[config.mk]
export PLATFORM = ihp-sg13g2
export DESIGN_NAME = ram_bus_arbiter
export DESIGN_NICKNAME = d
export VERILOG_FILES = /design/src/rtl/ram_bus_arbiter.sv
export SDC_FILE = /design/constraint.sdc
export NUM_CORES = 1
export LEC_CHECK = 0
export BUFFER_PORTS_ARGS = -buffer_cell sg13g2_buf_2
export CORE_UTILIZATION = 38
export CTS_BUF_LIST = sg13g2_buf_4 sg13g2_buf_8 sg13g2_buf_16
export CTS_CLUSTER_SIZE = 5
export DETAILED_ROUTE_END_ITERATION = 12
export PLACE_DENSITY = 0.77
export SKIP_LAST_GASP = 1
export SLEW_MARGIN = 20
export SYNTH_ARGS = -nofsm -noshare
export SYNTH_HDL_FRONTEND = slang
export SYNTH_SLANG_ARGS = --single-unit
[constraint.sdc]
create_clock -name clk -period 1.1 [get_ports clk]
set_input_delay 0.055 -clock clk [delete_from_list [all_inputs] [get_ports clk]]
set_output_delay 0.055 -clock clk [all_outputs]
set_load 0.1 [all_outputs]
[src/rtl/ram_bus_arbiter.sv]
// ram_bus_arbiter: shares a synchronous single-port RAM between a Z80 CPU and a secondary master
// Ports:
//   clk, reset                     rising-edge clock, synchronous active-high reset
//   req                            secondary master wants the bus (level)
//   req_valid/we/addr/wdata        transfer request, accepted when req_valid && req_ready
//   req_ready, req_rdata, req_rvalid  handshake, read data and one-cycle read strobe
//   grant                          bus currently owned by the secondary master
//   nBUSRQ / nBUSACK               Z80 bus request / acknowledge, active-low
//   cpu_addr/wdata/we              CPU-side RAM access
//   ram_addr/din/we, ram_dout      RAM port, read data one cycle after the address
module ram_bus_arbiter #(
    parameter int MAX_BURST = 64,
    parameter int CPU_SLOT  = 16
) (
    input  logic        clk,
    input  logic        reset,
    input  logic        req,
    input  logic        req_valid,
    input  logic        req_we,
    input  logic [13:0] req_addr,
    input  logic [7:0]  req_wdata,
    output logic        req_ready,
    output logic [7:0]  req_rdata,
    output logic        req_rvalid,
    output logic        grant,
    output logic        nBUSRQ,
    input  logic        nBUSACK,
    input  logic [13:0] cpu_addr,
    input  logic [7:0]  cpu_wdata,
    input  logic        cpu_we,
    output logic [13:0] ram_addr,
    output logic [7:0]  ram_din,
    output logic        ram_we,
    input  logic [7:0]  ram_dout
);
    typedef enum logic [2:0] {IDLE, REQ, GRANT, RELEASE, COOLDOWN} stateType;

    localparam logic [7:0] burstMax = 8'(MAX_BURST);
    localparam logic [7:0] slotLen  = 8'(CPU_SLOT);

    stateType   state, stateNext;
    logic [7:0] burstCnt, slotCnt;
    logic       accept;

    // Counters are held at zero outside their state, so entry always starts from zero
    always_ff @(posedge clk) begin
        if (reset) begin
            state      <= IDLE;
            burstCnt   <= '0;
            slotCnt    <= '0;
            req_rvalid <= 1'b0;
        end else begin
            state      <= stateNext;
            burstCnt   <= (state != GRANT) ? '0 : burstCnt + 8'(accept && burstCnt < burstMax);
            slotCnt    <= (state != COOLDOWN) ? '0 : slotCnt + 8'(slotCnt < slotLen);
            req_rvalid <= accept && !req_we;
        end
    end

    always_comb begin
        stateNext = state;
        grant     = state == GRANT;
        nBUSRQ    = !(state == REQ || state == GRANT);
        req_ready = grant && burstCnt < burstMax && !nBUSACK;
        accept    = req_valid && req_ready;
        case (state)
            IDLE:     if (req) stateNext = REQ;
            REQ:      if (!nBUSACK) stateNext = GRANT;
                      else if (!req) stateNext = RELEASE;
            // A full burst is only seen the cycle after the last accept, so that cycle idles with ready low
            GRANT:    if (!req || burstCnt == burstMax || nBUSACK) stateNext = RELEASE;
            RELEASE:  if (nBUSACK) stateNext = COOLDOWN;
            COOLDOWN: if (slotCnt >= slotLen - 8'd1) stateNext = IDLE;
            default:  stateNext = IDLE;
        endcase
        ram_addr = grant ? req_addr : cpu_addr;
        ram_din  = grant ? req_wdata : cpu_wdata;
        ram_we   = grant ? accept && req_we : cpu_we;
    end

    assign req_rdata = ram_dout;
endmodule

==> impl_metrics.json, run 1 <==
{
  "synth_area_leaders": "dfrbpq_1 (38%), mux2_1 (23%), nor2_1 (4.9%)",
  "drtIter0Drc": 78,
  "fp-row-count": 19,
  "syn_area_um2": 2090,
  "wirelength_mm": 6.13,
  "port_buffers": 77,
  "ys_top_cells_by_count": "mux2_1 (27), dfrbpq_1 (16), nor2_1 (14)",
  "tightest_slew_ns": 0.214,
  "io-pin-count": 94,
  "min_period_over_period": 1.06,
  "vias": 1233,
  "path_clk_slew_ns": 0.04,
  "arrival_ns": 1.12,
  "max-clock-path-buffers": 2,
  "yosysSeqAreaShare": 0.375,
  "critPathLaunchType": "register",
  "whs_ns": 0.00856,
  "initial_core_util": 0.396,
  "grt_pass1_wl_mm": 9.17,
  "wl_metal2_mm": 3.25,
  "whs_endpoint": "req_rvalid$_SDFF_PP0_",
  "num_antenna_cells": 0,
  "min_path_type": "in2reg",
  "drive_gt1_frac": 0.521,
  "insertion_delay_ns": 0.18,
  "die_w_um": 109,
  "tap_cells": 0,
  "wire_per_inst_um": 26.0,
  "r2r_setup_slack_ns": -0.03,
  "worst_setup_path_end_kind": "output pin",
  "h-tree-depth": 2,
  "violations": "negative setup slack",
  "synth.top_cell.area_share": 0.375,
  "wl_metal3_mm": 2.63,
  "path_class": "reg2out",
  "dieArea_um2": 11900,
  "worstHoldStart": "req_we",
  "yosys.area.top_type": "dfrbpq_1",
  "grt_usage": 0.0707,
  "fin_crit_ns": 1.17,
  "ys_ff_latch": 16,
  "final-hold-violation-count": 0,
  "ys_types": 26,
  "ys_warn_count": 1,
  "slew_violations": 0,
  "viasPerCell": 5.22,
  "syn_to_final_growth_pct": 92.8,
  "dieHeight_um": 109,
  "power.total_mw": 2.19,
  "synth-main-ff-cell": "dfrbpq_1",
  "grt_max_degree": 9,
  "r2r-start": "state[2]$_SDFFE_PP0P_",
  "root_buffer": "buf_4",
  "antenna_left": 0,
  "cp.required_ns": 1.04,
  "leakage_nw": 134,
  "wl_metal4_um": 250,
  "synthCells": 133,
  "slew_headroom": 0.914,
  "first_pass_iters": 4,
  "timing.final.ws_setup_ns": -0.0713,
  "antenna_found_initial": 0,
  "dp_slack_ns": -0.00158,
  "cap_violations": 0,
  "grt_pass1_vias": 1313,
  "status": "finished with violations",
  "place.gp.congestion": 0.624,
  "clock_sinks": 16,
  "cts_tree": "built",
  "cts_made_buffers": 5,
  "synthMostInstantiatedCell": "mux2_1",
  "setup_viol": 27,
  "hpwl_mm": 5.10,
  "reg2reg_to": "burstCnt[6]$_SDFF_PP0_",
  "reg2regPathDepth": 7,
  "grt_overflow_total": 0,
  "drv_fanout": 0,
  "hold_depth": 2,
  "crit_path_max_fanout": 3,
  "cts_hold_buf": 0,
  "avgSynthCellArea_um2": 15.7,
  "powerDensity_nw_per_um2": 544,
  "fin_worst_skew_ns": 0.00552,
  "ir_worst_vdd_v": 0.00503,
  "rsz0062_at_grt": "yes",
  "layout.nets": 297,
  "coreArea_um2": 5270,
  "drc": 0,
  "fmax_ghz": 0.854
}
cell families after synthesis:
group / Yosys count / share of synthesized area
compound gates: 10 / 0.0451
flops: 16 / 0.375
mux: 27 / 0.235
simple gates: 54 / 0.234
xor+xnor: 4 / 0.0278
other cells: 1 / 0.00348
buf+inv: 21 / 0.0799
stage by stage:
stage	std cells	TNS [ns]	utilization	area (um2)
6_report	236	-0.554	0.763	4030
2_1_floorplan	148	-0.361	-	2250
5_1_grt	236	-2.45	0.763	4030
4_1_cts	232	-0.673	0.735	3880
3_3_place_gp	221	0	0.700	3690
3_5_place_dp	221	-0.00158	0.700	3690
sequential cells by signal, indices dropped and copies added (netlist names):
signal / cells
burstCnt: 7
slotCnt: 5
state: 3
req_rvalid: 1
timing repair:
| item | CTS | global route |
|---|---|---|
| resized for setup | 11 | 20 |
| cloned | 0 | 0 |
| pin swaps | 2 | 6 |
| endpoints found under the setup margin | 24 | 31 |
| setup buffers | 6 | 5 |
routing by layer:
layer / vias to the layer above / share of wire / track usage
Metal1: 657 / - / -
Metal2: 536 / 0.53 / 0.178
Metal3: 38 / 0.43 / 0.110
Metal4: 2 / 0.041 / 0.00482
Metal5: - / 0.00033 / 0
worst max-delay path by stage:
| stage | from | end | slack (ns) | cells after the start |
|---|---|---|---|---|
| after floorplan | state[1]$_SDFFE_PP0P_ | ram_we | -0.27 | 5 |
| after global placement | state[1]$_SDFFE_PP0P_ | ram_we | 0.03 | 5 |
| after detailed placement | state[1]$_SDFFE_PP0P_ | ram_we | -0.002 | 5 |
| after CTS | state[2]$_SDFFE_PP0P_ | ram_addr[10] | -0.04 | 5 |
| after global routing | burstCnt[6]$_SDFF_PP0_ | ram_we | -0.16 | 5 |
| final | state[2]$_SDFFE_PP0P_ | ram_we | -0.07 | 6 |
where the power goes:
part / switching (mW) / total, mW / internal [mW]
clock: 0.124 / 0.290 / 0.166
sequential: 0.00809 / 0.812 / 0.803
combinational: 0.551 / 1.09 / 0.537
total: 0.683 / 2.19 / 1.51
critical path: stages, from the launching register on:
cell      delay [ns]
dfrbpq_2        0.19
buf_2           0.08
nor2b_2         0.06
nand4_1         0.16
buf_2           0.12
o21ai_1         0.19
buf_16          0.14
layout make-up:
class / instances / area, um2
flip-flops and latches: 16 / 787
clock buffers: 5 / 72.6
repair buffers: 97 / 1800
tie cells: 16 / 116
inverters: 7 / 38.1
multi-input cells: 95 / 1210
fillers: 187 / 1250
cell usage in the layout, fill, tap and decap left out, types with 4 or more instances in the layout:
master	instances
nor2_1	14
nor2b_1	5
inv_1	7
buf_1	11
buf_8	7
buf_2	55
buf_16	23
dfrbpq_1	14
and2_1	5
tiehi	16
o21ai_1	6
nand2_1	4
buf_4	6
nor3_1	6
mux2_1	5
mux2_2	22
No activity file was read; power rests on OpenSTA's default activity.
==> inputs of run 2 (changes only) <==
CORE_UTILIZATION = 39   (was 38)
CTS_BUF_LIST = sg13g2_buf_8   (was sg13g2_buf_4 sg13g2_buf_8 sg13g2_buf_16)
PLACE_DENSITY = 0.78   (was 0.77)
==> run 2 against run 1 <==
Against the previous run: the flow still finishes with violations (negative setup slack); worst setup slack got worse by 0.043 ns; clock skew is 0.0028 ns lower; hold slack better by 0.048 ns; clock power rose by 69%; design area increased by 5.9%; via count rose by 25%; sequential power barely moved; count of clock-buffer cells in the layout is the same; non-clock buffer count is 9 higher; global-route usage up 1.9 points; sequential cell count unchanged; critical endpoint is now burstCnt[4]$_SDFF_PP0_; critical path depth up 1; critical path type is now reg2reg.
==> impl_metrics.json, run 2 (synthesis gave the netlist of run 1 again) <==
{
  "min_path_type": "in2reg",
  "timing.final.ws_setup_ns": -0.114,
  "layout.nets": 306,
  "violations": "negative setup slack",
  "critical_path.top_delay_family": "simple AND/OR/NAND/NOR gates",
  "globalRoute.busiestLayer": "Metal2",
  "reg2reg_to": "burstCnt[4]$_SDFF_PP0_",
  "grt_util_metal4": 0.00926,
  "drtIter0Drc": 184,
  "max-clock-path-buffers": 2,
  "antenna_found_initial": 0,
  "grt_overflow_total": 0,
  "place.gp.congestion": 0.473,
  "power.total_mw": 2.50,
  "reg2regPathDepth": 7,
  "final_core_util": 0.865,
  "crit_cells": 7,
  "coreArea_um2": 4930,
  "vias": 1546,
  "final-hold-violation-count": 0,
  "slew_violations": 0,
  "clock_sinks": 16,
  "viasPerCell": 6.31,
  "min_period_over_period": 1.10,
  "num_antenna_cells": 0,
  "r2r-start": "state[1]$_SDFFE_PP0P_",
  "grt_pass1_vias": 1455,
  "fp-row-count": 18,
  "worstSetupStartpoint": "state[1]$_SDFFE_PP0P_",
  "grt_max_degree": 9,
  "drive_gt1_frac": 0.535,
  "tightest_slew_ns": 0.215,
  "root_buffer": "buf_8",
  "antenna_left": 0,
  "wl_metal3_mm": 2.74,
  "critPathLaunchType": "register",
  "final_cell_mix": "buf_2 (57), buf_16 (27), mux2_2 (22)",
  "powerDensity_nw_per_um2": 586,
  "tap_cells": 0,
  "dieArea_um2": 11700,
  "r2r_setup_slack_ns": -0.11,
  "hpwl_mm": 5.96,
  "cp.required_ns": 1.12,
  "rsz0062_at_grt": "yes",
  "cap_violations": 0,
  "largest_register_ffs": 7,
  "path_clk_slew_ns": 0.03,
  "drv_fanout": 0,
  "regMostFlops": "burstCnt",
  "drc": 0,
  "grt_usage": 0.0902,
  "cp_common_cell": "buf_2",
  "post_dp_cell_area_um2": 3750,
  "h-tree-depth": 2,
  "worst-path-buf-inv": 3,
  "wirelength_mm": 8.96,
  "fill_cells": 136,
  "dieHeight_um": 108,
  "initial_core_util": 0.423,
  "leakage_nw": 108,
  "first_pass_iters": 4,
  "status": "finished with violations",
  "worstPathCellList": "nor2b_2 > nand4_1 > buf_2 > buf_2 > buf_8 > or4_1 > mux2_1",
  "insertion_delay_ns": 0.14,
  "reg_top3": "burstCnt: 7 flops, slotCnt: 5 flops, state: 3 flops",
  "io-pin-count": 94,
  "slowest_stage": "or4_1",
  "setup_viol": 10,
  "fin_worst_skew_ns": 0.00273,
  "cts_made_buffers": 5,
  "worst_setup_path_end_kind": "register",
  "worstHoldStart": "req_we",
  "fmax_ghz": 0.823,
  "path_class": "reg2reg",
  "syn_to_final_growth_pct": 104,
  "grt_use_metal2": 0.281,
  "wire_per_inst_um": 36.6,
  "cts_hold_buf": 0,
  "use_metal3": 0.0970,
  "wl_metal2_mm": 5.57,
  "ir_worst_vdd_v": 0.00432,
  "die_w_um": 108,
  "final_common_cell": "buf_2",
  "cp-endpoint": "burstCnt[4]$_SDFF_PP0_",
  "port_buffers": 77,
  "cp_slowest_stage_delay_ns": 0.22,
  "fin_area_um2": 4260,
  "grt_pass1_wl_mm": 11.2,
  "fin_crit_ns": 1.21,
  "slew_headroom": 0.914,
  "cts_tree": "built",
  "crit_path_max_fanout": 4,
  "wl_metal4_um": 646,
  "arrival_ns": 1.23
}
## run 2: cell type report
class	instances	area [um2]	area share
Tie cell	16	116	0.0272
Clock buffer	5	118	0.0277
Multi-Input combinational cell	95	1240	0.290
Timing Repair Buffer	106	1970	0.461
Sequential cell	16	787	0.185
Inverter	7	39.9	0.00936
## run 2: metrics by stage
| step | hold slack [ns] | TNS [ns] | cells | setup WS [ns] |
|---|---|---|---|---|
| floorplan | 0.111 | -0.361 | 148 | -0.275 |
| global placement | 0.110 | 0 | 221 | 0.0214 |
| detailed placement | 0.110 | -0.166 | 221 | -0.0658 |
| CTS | 0.0608 | -0.0681 | 243 | -0.0362 |
| global route | 0.0564 | -1.40 | 245 | -0.157 |
| finish | 0.0570 | -0.449 | 245 | -0.114 |
## run 2: worst min path at each step
| stage | end | slack (ns) | cells after the start |
|---|---|---|---|
| after global routing | req_rvalid$_SDFF_PP0_ | 0.06 | 2 |
| after CTS | req_rvalid$_SDFF_PP0_ | 0.06 | 2 |
| after global placement | req_rdata[1] | 0.11 | 0 |
| after detailed placement | req_rdata[1] | 0.11 | 0 |
| after floorplan | state[2]$_SDFFE_PP0P_ | 0.11 | 1 |
| final | req_rvalid$_SDFF_PP0_ | 0.06 | 2 |
## run 2: metal layers
| layer | vias to the layer above | share of wire |
|---|---|---|
| Metal4 | 4 | 0.072 |
| Metal1 | 673 | - |
| Metal2 | 768 | 0.62 |
| Metal5 | - | 0.00089 |
| Metal3 | 101 | 0.31 |
## run 2: repair_timing
item / in CTS / in global routing
hold endpoints to repair: 0 / 0
setup endpoints to repair: 30 / 34
setup buffers: 17 / 5
pin swaps: 3 / 8
resized for setup: 8 / 27
## run 2: report_power, final
group | total [mW] | switching [mW] | internal [mW]
registers | 0.814 | 0.00869 | 0.806
logic | 1.20 | 0.610 | 0.587
clock network | 0.489 | 0.156 | 0.333
total | 2.50 | 0.774 | 1.73
==> inputs of run 3 (changes only) <==
BUFFER_PORTS_ARGS = unset   (was -buffer_cell sg13g2_buf_2)
CORE_UTILIZATION = 43   (was 39)
DONT_BUFFER_PORTS = 1   (was unset)
PLACE_DENSITY = unset   (was 0.78)
SLEW_MARGIN = unset   (was 20)
TNS_END_PERCENT = 50   (was unset)
==> run 3 against run 2 <==
Against the previous run: the run still ends with negative setup slack unresolved; sequential cell count unchanged; utilization decreased by 15 points; worst setup slack improved by 0.11 ns; design area decreased by 21%; fmax increased by 9.9%; clock skew about the same.
==> impl_metrics.json, run 3 (synthesis gave the netlist of run 1 again) <==
{
  "grt_max_degree": 9,
  "final_cell_mix": "buf_8 (25), mux2_1 (19), tiehi (16)",
  "largest_register_ffs": 7,
  "fmax_ghz": 0.905,
  "num_antenna_cells": 0,
  "h-tree-depth": 2,
  "max-clock-path-buffers": 2,
  "setup_viol": 2,
  "reg_top3": "burstCnt: 7 flops, slotCnt: 5 flops, state: 3 flops",
  "fp-row-count": 18,
  "tightest_slew_ns": 0.418,
  "viasPerCell": 5.72,
  "first_pass_iters": 4,
  "syn_to_final_growth_pct": 60.4,
  "crit_path_max_fanout": 5,
  "min_period_over_period": 1.00,
  "fill_cells": 179,
  "layout.nets": 252,
  "drtIter0Drc": 72,
  "rsz0062_at_grt": "yes",
  "die_w_um": 105,
  "fin_worst_skew_ns": 0.00263,
  "grt_overflow_total": 0,
  "hpwl_mm": 4.67,
  "dieArea_um2": 11000,
  "insertion_delay_ns": 0.14,
  "dieHeight_um": 105,
  "io-pin-count": 94,
  "regMostFlops": "burstCnt",
  "final_core_util": 0.712,
  "wirelength_mm": 5.85,
  "port_buffers": 0,
  "grt_pass1_wl_mm": 8.06,
  "antenna_found_initial": 0,
  "status": "finished with violations",
  "initial_core_util": 0.444,
  "cts_tree": "built",
  "fin_crit_ns": 1.11,
  "path_clk_slew_ns": 0.02,
  "leakage_nw": 128,
  "cap_violations": 0,
  "final-hold-violation-count": 0,
  "min_path_type": "in2reg",
  "timing.final.ws_setup_ns": -0.00511,
  "root_buffer": "buf_8",
  "slew_headroom": 0.833,
  "cp.required_ns": 1.12,
  "clock_sinks": 16,
  "tap_cells": 0,
  "whs_ns": 0.0740,
  "slew_violations": 0,
  "path_class": "reg2reg",
  "violations": "negative setup slack",
  "wire_per_inst_um": 30.6,
  "coreArea_um2": 4700,
  "arrival_ns": 1.13,
  "vias": 1093,
  "grt_pass1_vias": 1017,
  "antenna_left": 0,
  "drc": 0,
  "powerDensity_nw_per_um2": 668,
  "drive_gt1_frac": 0.304,
  "cts_made_buffers": 5,
  "worst_setup_path_end_kind": "register",
  "place.gp.congestion": 0.512,
  "grt_usage": 0.0718,
  "ir_worst_vdd_v": 0.00261,
  "critPathLaunchType": "register",
  "final_common_cell": "buf_8",
  "drv_fanout": 0
}
[run 3: final cells by class]
type / instances / area, um2 / share of cell area
Multi-Input combinational cell: 95 / 1180 / 0.351
Timing Repair Buffer: 52 / 1110 / 0.332
Sequential cell: 16 / 789 / 0.236
Clock buffer: 5 / 118 / 0.0352
Tie cell: 16 / 116 / 0.0347
Inverter: 7 / 38.1 / 0.0114
[run 3: per-stage QoR]
step	setup TNS [ns]	cell area (um2)	instances	power [mW]	setup WS (ns)
after global routing	-0.826	3350	191	2.30	-0.0659
after global placement	0	2960	168	1.66	0.0395
after detailed placement	-0.187	2960	168	1.67	-0.108
after floorplan	-1.15	2230	148	1.42	-0.275
final	-0.00525	3350	191	2.24	-0.00511
after CTS	0	3240	186	2.21	0.00212
[run 3: final timing paths]
kind	from	to	slack, ns	depth (start not counted)
max	state[1]$_SDFFE_PP0P_	burstCnt[4]$_SDFF_PP0_	-0.005	5
min	reset	state[0]$_SDFFE_PP0P_	0.07	2
max reg2reg	state[1]$_SDFFE_PP0P_	burstCnt[4]$_SDFF_PP0_	-0.005	5
min reg2reg	slotCnt[0]$_SDFF_PP0_	slotCnt[0]$_SDFF_PP0_	0.31	2
[run 3: routing by layer]
| metal | up-vias | GRT usage | wire (um) |
|---|---|---|---|
| Metal5 | - | 0 | 0 |
| Metal4 | 0 | 0.00406 | 169 |
| Metal3 | 30 | 0.0882 | 2130 |
| Metal2 | 499 | 0.213 | 3550 |
| Metal1 | 564 | - | - |
[run 3: power breakdown]
group	internal, mW	switching [mW]	total, mW
Sequential	0.807	0.0117	0.819
Clock	0.334	0.167	0.501
Combinational	0.402	0.515	0.917
Total	1.54	0.694	2.24
[run 3: repair_timing]
item,in CTS,in global routing
endpoints found under the hold margin,3,0
setup buffers,12,5
setup endpoints to repair,28,29
resized for setup,7,9
pin swaps,2,4
hold buffers,2,0
[run 3: critical path: stages (launching register included)]
cell and delay (ns):
dfrbpq_2 0.20, nor2b_2 0.12, nand4_1 0.17, buf_2 0.14
or4_1 0.22, mux2_1 0.14
